`config.mk`:
```
export PLATFORM = asap7
export DESIGN_NAME = mem_arbiter
export DESIGN_NICKNAME = d
export VERILOG_FILES = /design/src/rtl/mem_pkg.sv /design/src/rtl/mem_arbiter.sv
export SDC_FILE = /design/constraint.sdc
export NUM_CORES = 1
export LEC_CHECK = 0
export ABC_AREA = 1
export BUFFER_PORTS_ARGS = -buffer_cell BUFx2_ASAP7_75t_R
export CAP_MARGIN = 20
export CORE_ASPECT_RATIO = 1.4
export CORE_UTILIZATION = 30
export CORNER = TC
export DETAILED_ROUTE_END_ITERATION = 7
export HOLD_SLACK_MARGIN = 3.0
export PLACE_DENSITY_LB_ADDON = 0.3
export SETUP_SLACK_MARGIN = 40.0
export SLEW_MARGIN = 25
export SYNTH_ARGS = -nofsm -noshare
export SYNTH_HDL_FRONTEND = slang
export SYNTH_SLANG_ARGS = --single-unit
export TNS_END_PERCENT = 50
```
`constraint.sdc`:
```
# times in ps, capacitances in fF
create_clock -name clk -period 340 [get_ports clk]
set_clock_uncertainty 10 [all_clocks]
set_input_delay 85 -clock clk [delete_from_list [all_inputs] [get_ports clk]]
set_output_delay 85 -clock clk [all_outputs]
set_load 2 [all_outputs]
```
`src/rtl/mem_pkg.sv`:
```
// Shared types for the memory arbiter: arbitration modes,
// read-response owner tags and default RAM geometry.
package mem_pkg;

  localparam int DEF_ADDR_W = 8;
  localparam int DEF_DATA_W = 16;

  typedef enum logic [1:0] {
    NORMAL  = 2'd0,
    STARVED = 2'd1,
    HALTED  = 2'd2
  } mode_t;

  typedef enum logic [1:0] {
    OWN_NONE = 2'd0,
    OWN_CPU  = 2'd1,
    OWN_DBG  = 2'd2
  } owner_t;

endpackage

```
`src/rtl/mem_arbiter.sv`:
```
// Two-requester (CPU / debug) arbiter for a single-port RAM.
// Ports: cpu_* and dbg_* req/gnt/rvalid/rdata, cpu_halted,
// mem_* RAM request, mem_rdata (1-cycle latency), mode.
module mem_arbiter
  import mem_pkg::*;
#(
  parameter int ADDR_W     = DEF_ADDR_W,
  parameter int DATA_W     = DEF_DATA_W,
  parameter int STARVE_MAX = 4
) (
  input  logic              clk,
  input  logic              reset,
  input  logic              cpu_req,
  input  logic              cpu_we,
  input  logic [ADDR_W-1:0] cpu_addr,
  input  logic [DATA_W-1:0] cpu_wdata,
  output logic              cpu_gnt,
  output logic              cpu_rvalid,
  output logic [DATA_W-1:0] cpu_rdata,
  input  logic              dbg_req,
  input  logic              dbg_we,
  input  logic [ADDR_W-1:0] dbg_addr,
  input  logic [DATA_W-1:0] dbg_wdata,
  output logic              dbg_gnt,
  output logic              dbg_rvalid,
  output logic [DATA_W-1:0] dbg_rdata,
  input  logic              cpu_halted,
  output logic [ADDR_W-1:0] mem_addr,
  output logic              mem_we,
  output logic [DATA_W-1:0] mem_wdata,
  input  logic [DATA_W-1:0] mem_rdata,
  output logic [1:0]        mode
);

  localparam logic [3:0] LIM = 4'(STARVE_MAX);

  mode_t      r_mode;
  owner_t     r_owner;
  logic [3:0] r_starve_cnt;

  logic       w_cpu_win;
  logic       w_dbg_win;
  logic       w_dbg_wait;
  logic [3:0] w_cnt_nxt;

  // STARVED and HALTED both hand priority to debug.
  always_comb begin
    w_cpu_win = 1'b0;
    w_dbg_win = 1'b0;
    if (!reset) begin
      case (r_mode)
        STARVED, HALTED: begin
          w_dbg_win = dbg_req;
          w_cpu_win = cpu_req & ~dbg_req;
        end
        default: begin
          w_cpu_win = cpu_req;
          w_dbg_win = dbg_req & ~cpu_req;
        end
      endcase
    end
  end

  assign cpu_gnt = w_cpu_win;
  assign dbg_gnt = w_dbg_win;

  always_comb begin
    mem_addr  = '0;
    mem_we    = 1'b0;
    mem_wdata = '0;
    if (w_cpu_win) begin
      mem_addr  = cpu_addr;
      mem_we    = cpu_we;
      mem_wdata = cpu_wdata;
    end else if (w_dbg_win) begin
      mem_addr  = dbg_addr;
      mem_we    = dbg_we;
      mem_wdata = dbg_wdata;
    end
  end

  assign w_dbg_wait = dbg_req & ~w_dbg_win;

  always_comb begin
    w_cnt_nxt = 4'd0;
    if (w_dbg_wait) begin
      if (r_starve_cnt >= LIM) w_cnt_nxt = LIM;
      else w_cnt_nxt = r_starve_cnt + 4'd1;
    end
  end

  // Mode switches on the edge where the denial count
  // reaches the limit, so debug wins on the next cycle.
  always_ff @(posedge clk) begin
    if (reset) begin
      r_mode       <= NORMAL;
      r_starve_cnt <= 4'd0;
      r_owner      <= OWN_NONE;
    end else begin
      if (w_cpu_win && !cpu_we)
        r_owner <= OWN_CPU;
      else if (w_dbg_win && !dbg_we)
        r_owner <= OWN_DBG;
      else
        r_owner <= OWN_NONE;

      if (cpu_halted) begin
        r_mode       <= HALTED;
        r_starve_cnt <= 4'd0;
      end else begin
        r_starve_cnt <= w_cnt_nxt;
        case (r_mode)
          NORMAL:
            if (w_cnt_nxt >= LIM) r_mode <= STARVED;
          STARVED:
            if (w_dbg_win || !dbg_req) r_mode <= NORMAL;
          default:
            r_mode <= NORMAL;
        endcase
      end
    end
  end

  // A response pending across a reset cycle is dropped.
  assign cpu_rvalid = !reset && (r_owner == OWN_CPU);
  assign dbg_rvalid = !reset && (r_owner == OWN_DBG);
  assign cpu_rdata  = cpu_rvalid ? mem_rdata : '0;
  assign dbg_rdata  = dbg_rvalid ? mem_rdata : '0;
  assign mode       = r_mode;

endmodule

```
==> summary.txt, run 1 <==
Cells and area
  • Share of post-route cells with drive strength above 1: between 70 and 80%
  • Layout Nets: 370
  • Ant. Diodes: 0
  • Final Util: 64.0%
  • Commonest cells after routing, fill and taps aside: 85 x BUFx2, 53 x NAND2x1, 46 x BUFx6f
  • Commonest non-fill, non-tap cell in the layout: BUFx2
  • Post-route cell area: 35.2 um2
  • Synth-to-layout area growth: 104%

Placement
  • Port Buffers: approximately 130
  • Routability congestion estimate: about 0.54
  • Area of placed instances: ~28 um2
  • Setup WS pre-CTS: approximately 4.5 ps
  • Dpl hpwl: approximately 450 um

Routing
  • Initial DRT Pass Iterations: 2
  • Via count: approximately 1800
  • Number of remaining DRC errors: 0
  • Initial DRC Count: 9
  • M3 WL: between 200 and 300 um
  • Post-DR vias/cell: just under 5
  • Routed Antenna Nets: 0
  • DRT Wirelength: slightly below 600 um
  • M4 wire length: between 90 and 100 um
  • WL M2: 188 um
  • WL per Instance: around 1.6 um

Clocking
  • Htree depth: 1
  • Clock latency on the worst-skew pair: 36 ps
  • Root Driver: BUFx2
  • CTS tree: done
  • CTS sink cnt: 7
  • Maximum clock path buffer count: 2
  • Inserted Clock Buffers: 3
  • Clock transition at the registers of the reported paths: 14 ps

Setup path
  • Crit Reg-Reg Startpoint: mode[0]
  • Startpoint types: flop
  • R2R Setup Slk: between 100 and 150 ps
  • CP Cell Sequence: XNOR2x1, AOI21x1, BUFx10, NAND2x1, NAND2x2, BUFx3
  • CP Max Fanout: 22
  • Worst R2R Path Depth: 4
  • Total stage count of the critical path: 6
  • CP required: 245 ps
  • Crit path max-delay cell type: DFFHQNx1
  • Crit path from: mode[1]
  • Worst path buffer plus inverter count: 2
  • Worst EP arrival: between 200 and 250 ps
  • Max stage delay on crit path: between 60 and 70 ps
  • RR Endpoint: r_owner[0]
  • Crit path max-delay family: flip-flops
  • Worst setup endpoint: mem_addr[5]
  • WS Path Type: reg2out
  • CP endpoint kind: output port

STA
  • Period minus WS final: between 300 and 400 ps
  • PnR worst setup slack: -3.86 ps
  • RSZ-0062 raised after global routing: yes
  • Final hold viol count: 0
  • Slew @ Worst Pin: approximately 50 ps
  • Max Clk Rate: ~2900 MHz
  • Final setup viols: 13
  • Rel. slew slack: between 80% and 90%
  • Fin crit share: 101%
  • Slew Limit Fails: 0
  • Setup TNS: -24.8 ps

Floorplanning
  • Cell Rows: 32
  • Die X: ~8.4 um
  • Ports: ~130
  • Die H: 11.0 um
  • Core ar.: between 50 and 60 um2
  • Initial core utilization: a little under a third
  • Die area: a little over 90 um2

Global route
  • Largest net degree at the start of global routing: 23
  • First-pass GRT wire length: approximately 900 um
  • Vias in the first global route: between 1500 and 2000
  • All-Layer GR Usage: around 7.6%
  • Grt total ovfl: 0

Power and ir drop
  • LEAKAGE: ~47 nW
  • Peak supply drop: 961 uV
  • Total power draw: ~0.00011 W
  • Cell area power density: 3250 mW/mm2

Logic synthesis
  • FF+latch count, synth: 7
  • Ys flop type: DFFHQNx1
  • Avg Cell Area, Syn: between 0.1 and 0.15 um2
  • Sequential area share after synthesis: 11.8%
  • Yosys cell types: 18
  • Post-synth net total: around 230
  • Post-synth ARST share: 0%
  • Synth warnings: 1
  • Mapped Cells: roughly 160
  • Syn Std Cell Area: 17.2 um2

Run status
  • Outcome: finished, violations left
  • Failing checks: setup timing

Job
  • Max-cap violations: 0

Worst hold path
  • Worst min path class: in2reg
## power breakdown
part	switching, W	internal, W
clock	0.00000855	0.0000118
sequential	0.000000631	0.0000251
combinational	0.0000323	0.0000361
total	0.0000415	0.0000730
## layer usage
layer | global-route usage [%] | up-vias | share of wire, %
M1 | - | 742 | -
M7 | 0 | - | 0
M4 | 4.97 | 39 | 16
M5 | 3.83 | 0 | 7.1
M2 | 13.8 | 839 | 32
M6 | 0 | 0 | 0
M3 | 14.7 | 148 | 45
## area by class of cell
type	count	area, um2
multi-input combinational	131	15.7
timing repair buffer	147	14.8
inverter	9	0.467
fill	266	19.8
sequential	7	2.04
tap	64	1.87
clock buffer	4	0.292
## logic make-up after synthesis
kind of cell	Yosys count	synth area share [%]
AOI/OAI and AO/OA	4	2.70
xor gates and xnor gates	2	2.03
buffers and inverters	17	10.1
DFF	7	11.8
and+or+nand+nor	125	73.4
## metrics by stage
step | std cells | hold slack [ps]
finish | 362 | 65.7
global route | 362 | 63.6
CTS | 359 | 65.5
detailed placement | 351 | 69.7
global placement | 351 | 70.6
floorplan | 155 | 66.6
## sequential cells by signal (all words and copies together), names as in the netlist
signal,cells
r_starve_cnt,3
mode,2
r_owner,2
## how the worst min path moves through the flow
stage / from / to / slack [ps] / cells past startpoint
global placement: r_starve_cnt[2] / r_starve_cnt[0] / 71 / 2
floorplan: r_starve_cnt[2] / r_starve_cnt[0] / 67 / 2
detailed placement: r_starve_cnt[2] / r_starve_cnt[0] / 70 / 2
CTS: cpu_halted / mode[1] / 66 / 2
global route: cpu_halted / mode[1] / 64 / 2
finish: cpu_halted / mode[1] / 66 / 2
## cells in the mapped netlist (2+ instances only)
cell / instances / share of area [%]
NOR3x1: 5 / 4.6
OAI21x1: 2 / 1.4
NAND2x2: 22 / 19
BUFx4f: 3 / 2.0
AND2x2: 36 / 18
AOI21x1: 2 / 1.4
BUFx6f: 3 / 2.5
DFFHQNx1: 7 / 12
BUFx12f: 2 / 3.0
NAND2x1: 58 / 29
INVx1: 8 / 2.0
## what timing repair did
action	4_1_cts	5_1_grt
cloned	3	2
pin swaps	27	23
gates resized for setup	157	23
endpoints found under the setup margin	59	60
hold buffers	0	0
setup buffers	1	1
No activity file was read; power rests on OpenSTA's default activity.
==> run 2, diff against run 1 <==
--- a/config.mk
+++ b/config.mk
@@ -9,7 +9,7 @@
 export BUFFER_PORTS_ARGS = -buffer_cell BUFx2_ASAP7_75t_R
 export CAP_MARGIN = 20
 export CORE_ASPECT_RATIO = 1.4
-export CORE_UTILIZATION = 30
+export CORE_UTILIZATION = 39
 export CORNER = TC
 export DETAILED_ROUTE_END_ITERATION = 7
 export HOLD_SLACK_MARGIN = 3.0
==> summary.txt, run 2 (synthesis gave the netlist of run 1 again) <==
Run status
  • Failing checks: setup timing (unchanged)
  • Outcome: finished, violations left (unchanged)

Setup path
  • Worst path buffer plus inverter count: 2 (unchanged)
  • Max stage delay on crit path: 68 ps (about the same)
  • RR Endpoint: mode[0] (was r_owner[0])
  • Crit path max-delay family: flip-flops (unchanged)
  • Worst EP arrival: 251 ps (was 249 ps)
  • WS Path Type: reg2out (unchanged)
  • CP endpoint kind: output port (unchanged)
  • Worst R2R Path Depth: 5 (was 4)
  • CP Cell Sequence: XOR2x1, AOI21x1, BUFx6f, NAND2x1, NAND2x1, BUFx2 (was XNOR2x1, AOI21x1, BUFx10, NAND2x1, NAND2x2, BUFx3)
  • CP Max Fanout: 11 (was 22)
  • Crit path max-delay cell type: DFFHQNx1 (unchanged)
  • Total stage count of the critical path: 6 (unchanged)
  • Cell mode on critical path: NAND2x1
  • Crit Reg-Reg Startpoint: mode[1] (was mode[0])
  • CP required: 245 ps (about the same)
  • R2R Setup Slk: 117 ps (was 133 ps)
  • Startpoint types: flop (unchanged)

Cells and area
  • Post-route cell area: 34.1 um2 (was 35.2 um2)
  • Ant. Diodes: 0 (unchanged)
  • Filler Cell Count: 184 (was 266)
  • Layout Nets: 371 (was 370)
  • Max FFs per register: 3 (unchanged)
  • Commonest cells after routing, fill and taps aside: 86 x BUFx2, 58 x NAND2x1, 38 x BUFx6f (was 85 x BUFx2, 53 x NAND2x1, 46 x BUFx6f)
  • Commonest non-fill, non-tap cell in the layout: BUFx2 (unchanged)
  • Share of post-route cells with drive strength above 1: 71.2% (was 72.8%)
  • Synth-to-layout area growth: 97.6% (was 104%)
  • Largest register by flop count: r_starve_cnt (unchanged)

Worst hold path
  • Worst min path class: in2reg (unchanged)
  • Hold path endpoint: mode[1] (unchanged)
  • Hold depth: 3 (was 2)
  • Hold_sp: reset (was cpu_halted)

Routing
  • Routed Antenna Nets: 0 (unchanged)
  • Post-DR vias/cell: 5.13 (was 4.88)
  • WL per Instance: 1.68 um (was 1.63 um)
  • DRT Wirelength: 595 um (was 590 um)
  • Via count: 1821 (was 1768)
  • Initial DRC Count: 5 (was 9)
  • Number of remaining DRC errors: 0 (unchanged)
  • Initial DRT Pass Iterations: 2 (unchanged)

Floorplanning
  • Ports: 134 (unchanged)
  • Die area: 75.2 um2 (was 92.2 um2)
  • Cell Rows: 28 (was 32)
  • Initial core utilization: 41.0% (was 31.3%)
  • Die X: 7.62 um (was 8.41 um)
  • Die H: 9.87 um (was 11.0 um)
  • Core ar.: 42.0 um2 (was 55.1 um2)

STA
  • Final hold viol count: 0 (unchanged)
  • Slew Limit Fails: 0 (unchanged)
  • Max Clk Rate: 2890 MHz (was 2910 MHz)
  • Rel. slew slack: 84.4% (was 84.6%)
  • Fin crit share: 102% (was 101%)
  • Period minus WS final: 346 ps (was 344 ps)
  • RSZ-0062 raised after global routing: yes (unchanged)
  • Final setup viols: 16 (was 13)
  • PnR worst setup slack: -5.69 ps (was -3.86 ps)
  • Hold WS: 61.4 ps (was 65.7 ps)
  • Slew @ Worst Pin: 50.0 ps (was 49.3 ps)

Power and ir drop
  • Cell Int Power: 0.0000723 W (was 0.0000730 W)
  • Clock power frac: 18.3% (was 17.8%)
  • Switching Share: 36.2% (about the same)
  • Seq pwr share: 22.7% (was 22.5%)
  • LEAKAGE: 44.1 nW (was 46.7 nW)
  • Cell area power density: 3330 mW/mm2 (was 3250 mW/mm2)
  • Logic pwr share: 59.0% (was 59.7%)
  • Sw Pwr: 0.0000410 W (was 0.0000415 W)
  • Peak supply drop: 2110 uV (was 961 uV)

Placement
  • Routability congestion estimate: 0.512 (was 0.543)
  • Dpl hpwl: 440 um (was 451 um)
  • Port Buffers: 133 (unchanged)
  • Area of placed instances: 28.3 um2 (unchanged)

Clocking
  • Maximum clock path buffer count: 2 (unchanged)
  • Root Driver: BUFx2 (unchanged)
  • CTS tree: done (unchanged)
  • Inserted Clock Buffers: 3 (unchanged)
  • Clock latency on the worst-skew pair: 37 ps (was 36 ps)
  • Htree depth: 1 (unchanged)
  • Clock transition at the registers of the reported paths: 15 ps (was 14 ps)
  • CTS sink cnt: 7 (unchanged)

Global route
  • Grt total ovfl: 0 (unchanged)
  • Largest net degree at the start of global routing: 18 (was 23)
  • First-pass GRT wire length: 870 um (was 902 um)
  • Vias in the first global route: 1846 (was 1914)
  • All-Layer GR Usage: 8.85% (was 7.59%)

Job
  • Max-cap violations: 0 (unchanged)
==> run 2: cell count changes in the layout (fill, tap and decap cells not counted) <==
cell     before  now
BUFx6f       46   38
BUFx2        85   86
BUFx12f       2    1
NAND2x2      27   22
BUFx10        1    0
BUFx4f        0    2
INVx4         0    1
NAND2x1      53   58
INVx5         1    0
BUFx3        17   25
==> run 2: tightest hold or removal path, stage by stage <==
cell and delay, ps:
BUFx12f 12, INVx4 6, AND2x2 18
==> run 2: final cells by class <==
type                       instances  area, um2  share of cell area, %
multi-input combinational        131       15.5                   45.4
timing repair buffer             148       14.2                   41.7
sequential                         7       2.04                   5.99
tap                               56       1.63                   4.79
inverter                           9      0.452                   1.33
clock buffer                       4      0.292                  0.856
==> run 2: timing repair <==
item | in CTS | in global routing
cloned | 3 | 2
gates resized for setup | 130 | 16
endpoints found under the setup margin | 59 | 59
hold buffers | 0 | 0
setup buffers | 1 | 0
pin swaps | 21 | 13
==> run 2: power by group through the flow <==
stage / logic (W) / clock network (W) / registers (W)
floorplan: 0.0000295 / 0 / 0.0000264
global route: 0.0000695 / 0.0000216 / 0.0000257
detailed placement: 0.0000562 / 0 / 0.0000264
CTS: 0.0000651 / 0.0000208 / 0.0000257
global placement: 0.0000558 / 0 / 0.0000264
finish: 0.0000669 / 0.0000207 / 0.0000257
==> run 2: layer usage <==
layer / up-vias / part of all wire, % / wire length, um / track usage, %
M5: 0 / 8.7 / 52 / 4.98
M2: 854 / 29 / 173 / 16.1
M1: 745 / - / - / -
M4: 61 / 14 / 86 / 4.53
M3: 161 / 48 / 283 / 17.7
M7: - / 0 / 0 / 0
M6: 0 / 0 / 0 / 0
==> run 2: per-stage QoR <==
step	TNS (ps)	cells	utilization, %	power [W]	setup slack, ps
global placement	0	345	67.4	0.0000822	6.86
floorplan	0	155	-	0.0000559	51.5
finish	-33.1	355	81.0	0.000113	-5.69
detailed placement	0	345	67.4	0.0000826	5.18
CTS	-37.4	353	78.7	0.000112	-6.39
global route	-200	355	81.0	0.000117	-15.9
==> run 2: worst max path at each step <==
stage                     startpoint            to  slack [ps]
final                        mode[1]        mem_we          -6
after global placement         reset  mem_wdata[5]           7
after global routing         mode[1]        mem_we         -16
after floorplan                reset   mem_addr[0]          52
after CTS                    mode[0]        mem_we          -6
after detailed placement       reset  mem_wdata[5]           5
==> run 3, diff against run 2 <==
--- a/config.mk
+++ b/config.mk
@@ -5,11 +5,10 @@
 export SDC_FILE = /design/constraint.sdc
 export NUM_CORES = 1
 export LEC_CHECK = 0
-export ABC_AREA = 1
 export BUFFER_PORTS_ARGS = -buffer_cell BUFx2_ASAP7_75t_R
 export CAP_MARGIN = 20
 export CORE_ASPECT_RATIO = 1.4
-export CORE_UTILIZATION = 39
+export CORE_UTILIZATION = 31
 export CORNER = TC
 export DETAILED_ROUTE_END_ITERATION = 7
 export HOLD_SLACK_MARGIN = 3.0
==> summary.txt, run 3 <==
Cells and area
  • Ant. Diodes: 0 (unchanged)
  • Commonest non-fill, non-tap cell in the layout: BUFx2 (unchanged)
  • Max FFs per register: 3 (unchanged)
  • Largest register by flop count: r_starve_cnt (unchanged)
  • Layout Nets: 315 (was 371)
  • Share of post-route cells with drive strength above 1: 80.7% (was 71.2%)
  • Final Non-Filler Cells: 293 (was 355)
  • Commonest cells after routing, fill and taps aside: 109 x BUFx2, 29 x AND2x2, 28 x BUFx3 (was 86 x BUFx2, 58 x NAND2x1, 38 x BUFx6f)
  • Filler Cell Count: 173 (was 184)
  • Synth-to-layout area growth: 129% (was 97.6%)
  • Final Util: 74.3% (was 81.0%)

Clocking
  • CTS sink cnt: 7 (unchanged)
  • Clock transition at the registers of the reported paths: 14 ps (was 15 ps)
  • Htree depth: 1 (unchanged)
  • Root Driver: BUFx2 (unchanged)
  • Clock latency on the worst-skew pair: 36 ps (was 37 ps)
  • Inserted Clock Buffers: 3 (unchanged)
  • Maximum clock path buffer count: 2 (unchanged)
  • CTS tree: done (unchanged)
  • Number of hold buffers added after CTS: 0 (unchanged)

Worst hold path
  • Hold depth: 1 (was 3)
  • Hold path endpoint: r_starve_cnt[0] (was mode[1])
  • Worst min path class: reg2reg (was in2reg)
  • Hold_sp: r_starve_cnt[2] (was reset)

STA
  • RSZ-0062 raised after global routing: yes (unchanged)
  • Setup TNS: 0 ps (was -33.1 ps)
  • Fin crit share: 97.9% (was 102%)
  • Max Clk Rate: 3000 MHz (was 2890 MHz)
  • Period minus WS final: 333 ps (was 346 ps)
  • Slew Limit Fails: 0 (unchanged)
  • Rel. slew slack: 73.9% (was 84.4%)
  • Slew @ Worst Pin: 83.6 ps (was 50.0 ps)
  • Final hold viol count: 0 (unchanged)
  • Final setup viols: 0 (was 16)

Logic synthesis
  • Ys flop type: DFFHQNx1 (unchanged)
  • Post-synth net total: 170 (was 226)
  • Top cells by count, synth: 38 x AND2x2, 25 x AO32x1, 9 x INVx1 (was 58 x NAND2x1, 36 x AND2x2, 22 x NAND2x2)
  • Leading area contributor after synthesis: AND2x2 (was NAND2x1)
  • Most common cell in the synthesized netlist: AND2x2 (was NAND2x1)
  • Yosys cell types: 14 (was 18)
  • Area contributors post-synth: AND2x2 31%, AO32x1 27%, DFFHQNx1 19%, BUFx2 4.0%, INVx1 3.6% (was NAND2x1 29%, NAND2x2 19%, AND2x2 18%, DFFHQNx1 12%, NOR3x1 4.6%)
  • FF+latch count, synth: 7 (unchanged)
  • Avg Cell Area, Syn: 0.110 um2 (was 0.111 um2)
  • Synth top area share: 30.6% (was 29.4%)
  • Post-synth ARST share: 0% (unchanged)
  • Sequential area share after synthesis: 18.8% (was 11.8%)
  • Syn Std Cell Area: 10.9 um2 (was 17.2 um2)
  • Synth warnings: 1 (unchanged)
  • Mapped Cells: 99 (was 155)

Routing
  • WL per Instance: 1.75 um (was 1.68 um)
  • Via count: 1672 (was 1821)
  • M4 wire length: 109 um (was 86 um)
  • Routed Antenna Nets: 0 (unchanged)
  • M3 WL: 212 um (was 283 um)
  • DRT Wirelength: 512 um (was 595 um)
  • Initial DRC Count: 10 (was 5)
  • Post-DR vias/cell: 5.71 (was 5.13)
  • Initial DRT Pass Iterations: 4 (was 2)
  • WL M2: 166 um (was 173 um)
  • Number of remaining DRC errors: 0 (unchanged)

Setup path
  • CP endpoint kind: output port (unchanged)
  • Worst EP arrival: 238 ps (was 251 ps)
  • CP Max Fanout: 7 (was 11)
  • R2R Setup Slk: 139 ps (was 117 ps)
  • Crit Reg-Reg Startpoint: mode[0] (was mode[1])
  • RR Endpoint: mode[0] (unchanged)
  • Startpoint types: flop (unchanged)
  • CP required: 245 ps (about the same)
  • WS Path Type: reg2out (unchanged)
  • Worst R2R Path Depth: 3 (was 5)

Floorplanning
  • Die X: 7.00 um (was 7.62 um)
  • Die area: 63.0 um2 (was 75.2 um2)
  • Initial core utilization: 32.4% (was 41.0%)
  • Die H: 9.00 um (was 9.87 um)
  • Ports: 134 (unchanged)
  • Core ar.: 33.5 um2 (was 42.0 um2)
  • Cell Rows: 25 (was 28)

Placement
  • Dpl hpwl: 392 um (was 440 um)
  • Placed Cells: 278 (was 345)
  • Port Buffers: 133 (unchanged)
  • Routability congestion estimate: 0.582 (was 0.512)

Job
  • Max-cap violations: 0 (unchanged)

Global route
  • First-pass GRT wire length: 755 um (was 870 um)
  • Grt total ovfl: 0 (unchanged)
  • Largest net degree at the start of global routing: 28 (was 18)
  • Vias in the first global route: 1656 (was 1846)
  • All-Layer GR Usage: 9.13% (was 8.85%)

Power and ir drop
  • LEAKAGE: 29.7 nW (was 44.1 nW)
  • Cell area power density: 3860 mW/mm2 (was 3330 mW/mm2)
  • Peak supply drop: 1940 uV (was 2110 uV)

Run status
  • Outcome: finished clean (was finished, violations left)
run 3: per-stage QoR:
| stage | power (W) | worst slack (ps) | hold slack (ps) | cell area, um2 |
|---|---|---|---|---|
| after detailed placement | 0.0000686 | 4.63 | 49.2 | 21.5 |
| after CTS | 0.0000952 | 7.38 | 49.0 | 24.0 |
| after global placement | 0.0000684 | 4.82 | 48.7 | 21.5 |
| after floorplan | 0.0000460 | 42.2 | 46.0 | 10.9 |
| final | 0.0000962 | 7.13 | 48.2 | 24.9 |
| after global routing | 0.0000992 | 0.303 | 50.6 | 24.9 |
run 3: cell families after synthesis:
family          after synthesis  share of synthesized area (%)
simple gates                 44                           35.7
compound gates               29                           31.1
buf+inv                      18                           12.8
flops                         7                           18.8
xor+xnor                      1                           1.61
run 3: how the worst max path moves through the flow:
stage               startpoint           end  slack, ps
finish                 mode[1]  mem_wdata[3]          7
global route           mode[1]   mem_addr[3]        0.3
CTS                    mode[1]   mem_addr[6]          7
detailed placement       reset   mem_addr[3]          5
global placement         reset  mem_wdata[3]          5
floorplan                reset  mem_wdata[0]         42
run 3: per-layer routing:
| metal | GRT usage [%] | up-vias | part of all wire (%) |
|---|---|---|---|
| M1 | - | 661 | - |
| M2 | 17.3 | 800 | 32 |
| M3 | 17.2 | 177 | 41 |
| M4 | 7.61 | 34 | 21 |
| M5 | 2.71 | 0 | 4.7 |
| M6 | 0 | 0 | 0 |
| M7 | 0 | - | 0 |
run 3: what timing repair did:
action | in CTS | in global routing
setup buffers | 4 | 0
gates resized for setup | 51 | 17
cloned | 5 | 2
setup endpoints to repair | 61 | 61
pin swaps | 29 | 12
run 3: layout make-up:
class	instances	area, um2	area share [%]
Clock buffer	4	0.292	1.17
Multi-Input combinational cell	77	8.54	34.3
Sequential cell	7	2.04	8.20
Inverter	9	0.452	1.81
Tap cell	50	1.46	5.85
Timing Repair Buffer	146	12.1	48.7
run 3: worst max-delay path, cell delays in order (launching register included):
cell and delay (ps):
DFFHQNx1 59, XNOR2x1 38, OA211x2 46, AO32x1 36, BUFx3 21
run 3: power breakdown:
part | leakage (nW) | switching (W) | internal [W] | total (W)
Sequential | 1.55 | 0.000000442 | 0.0000250 | 0.0000255
Clock | 0.273 | 0.00000834 | 0.0000118 | 0.0000201
Combinational | 27.9 | 0.0000206 | 0.0000299 | 0.0000506
Total | 29.7 | 0.0000294 | 0.0000668 | 0.0000962
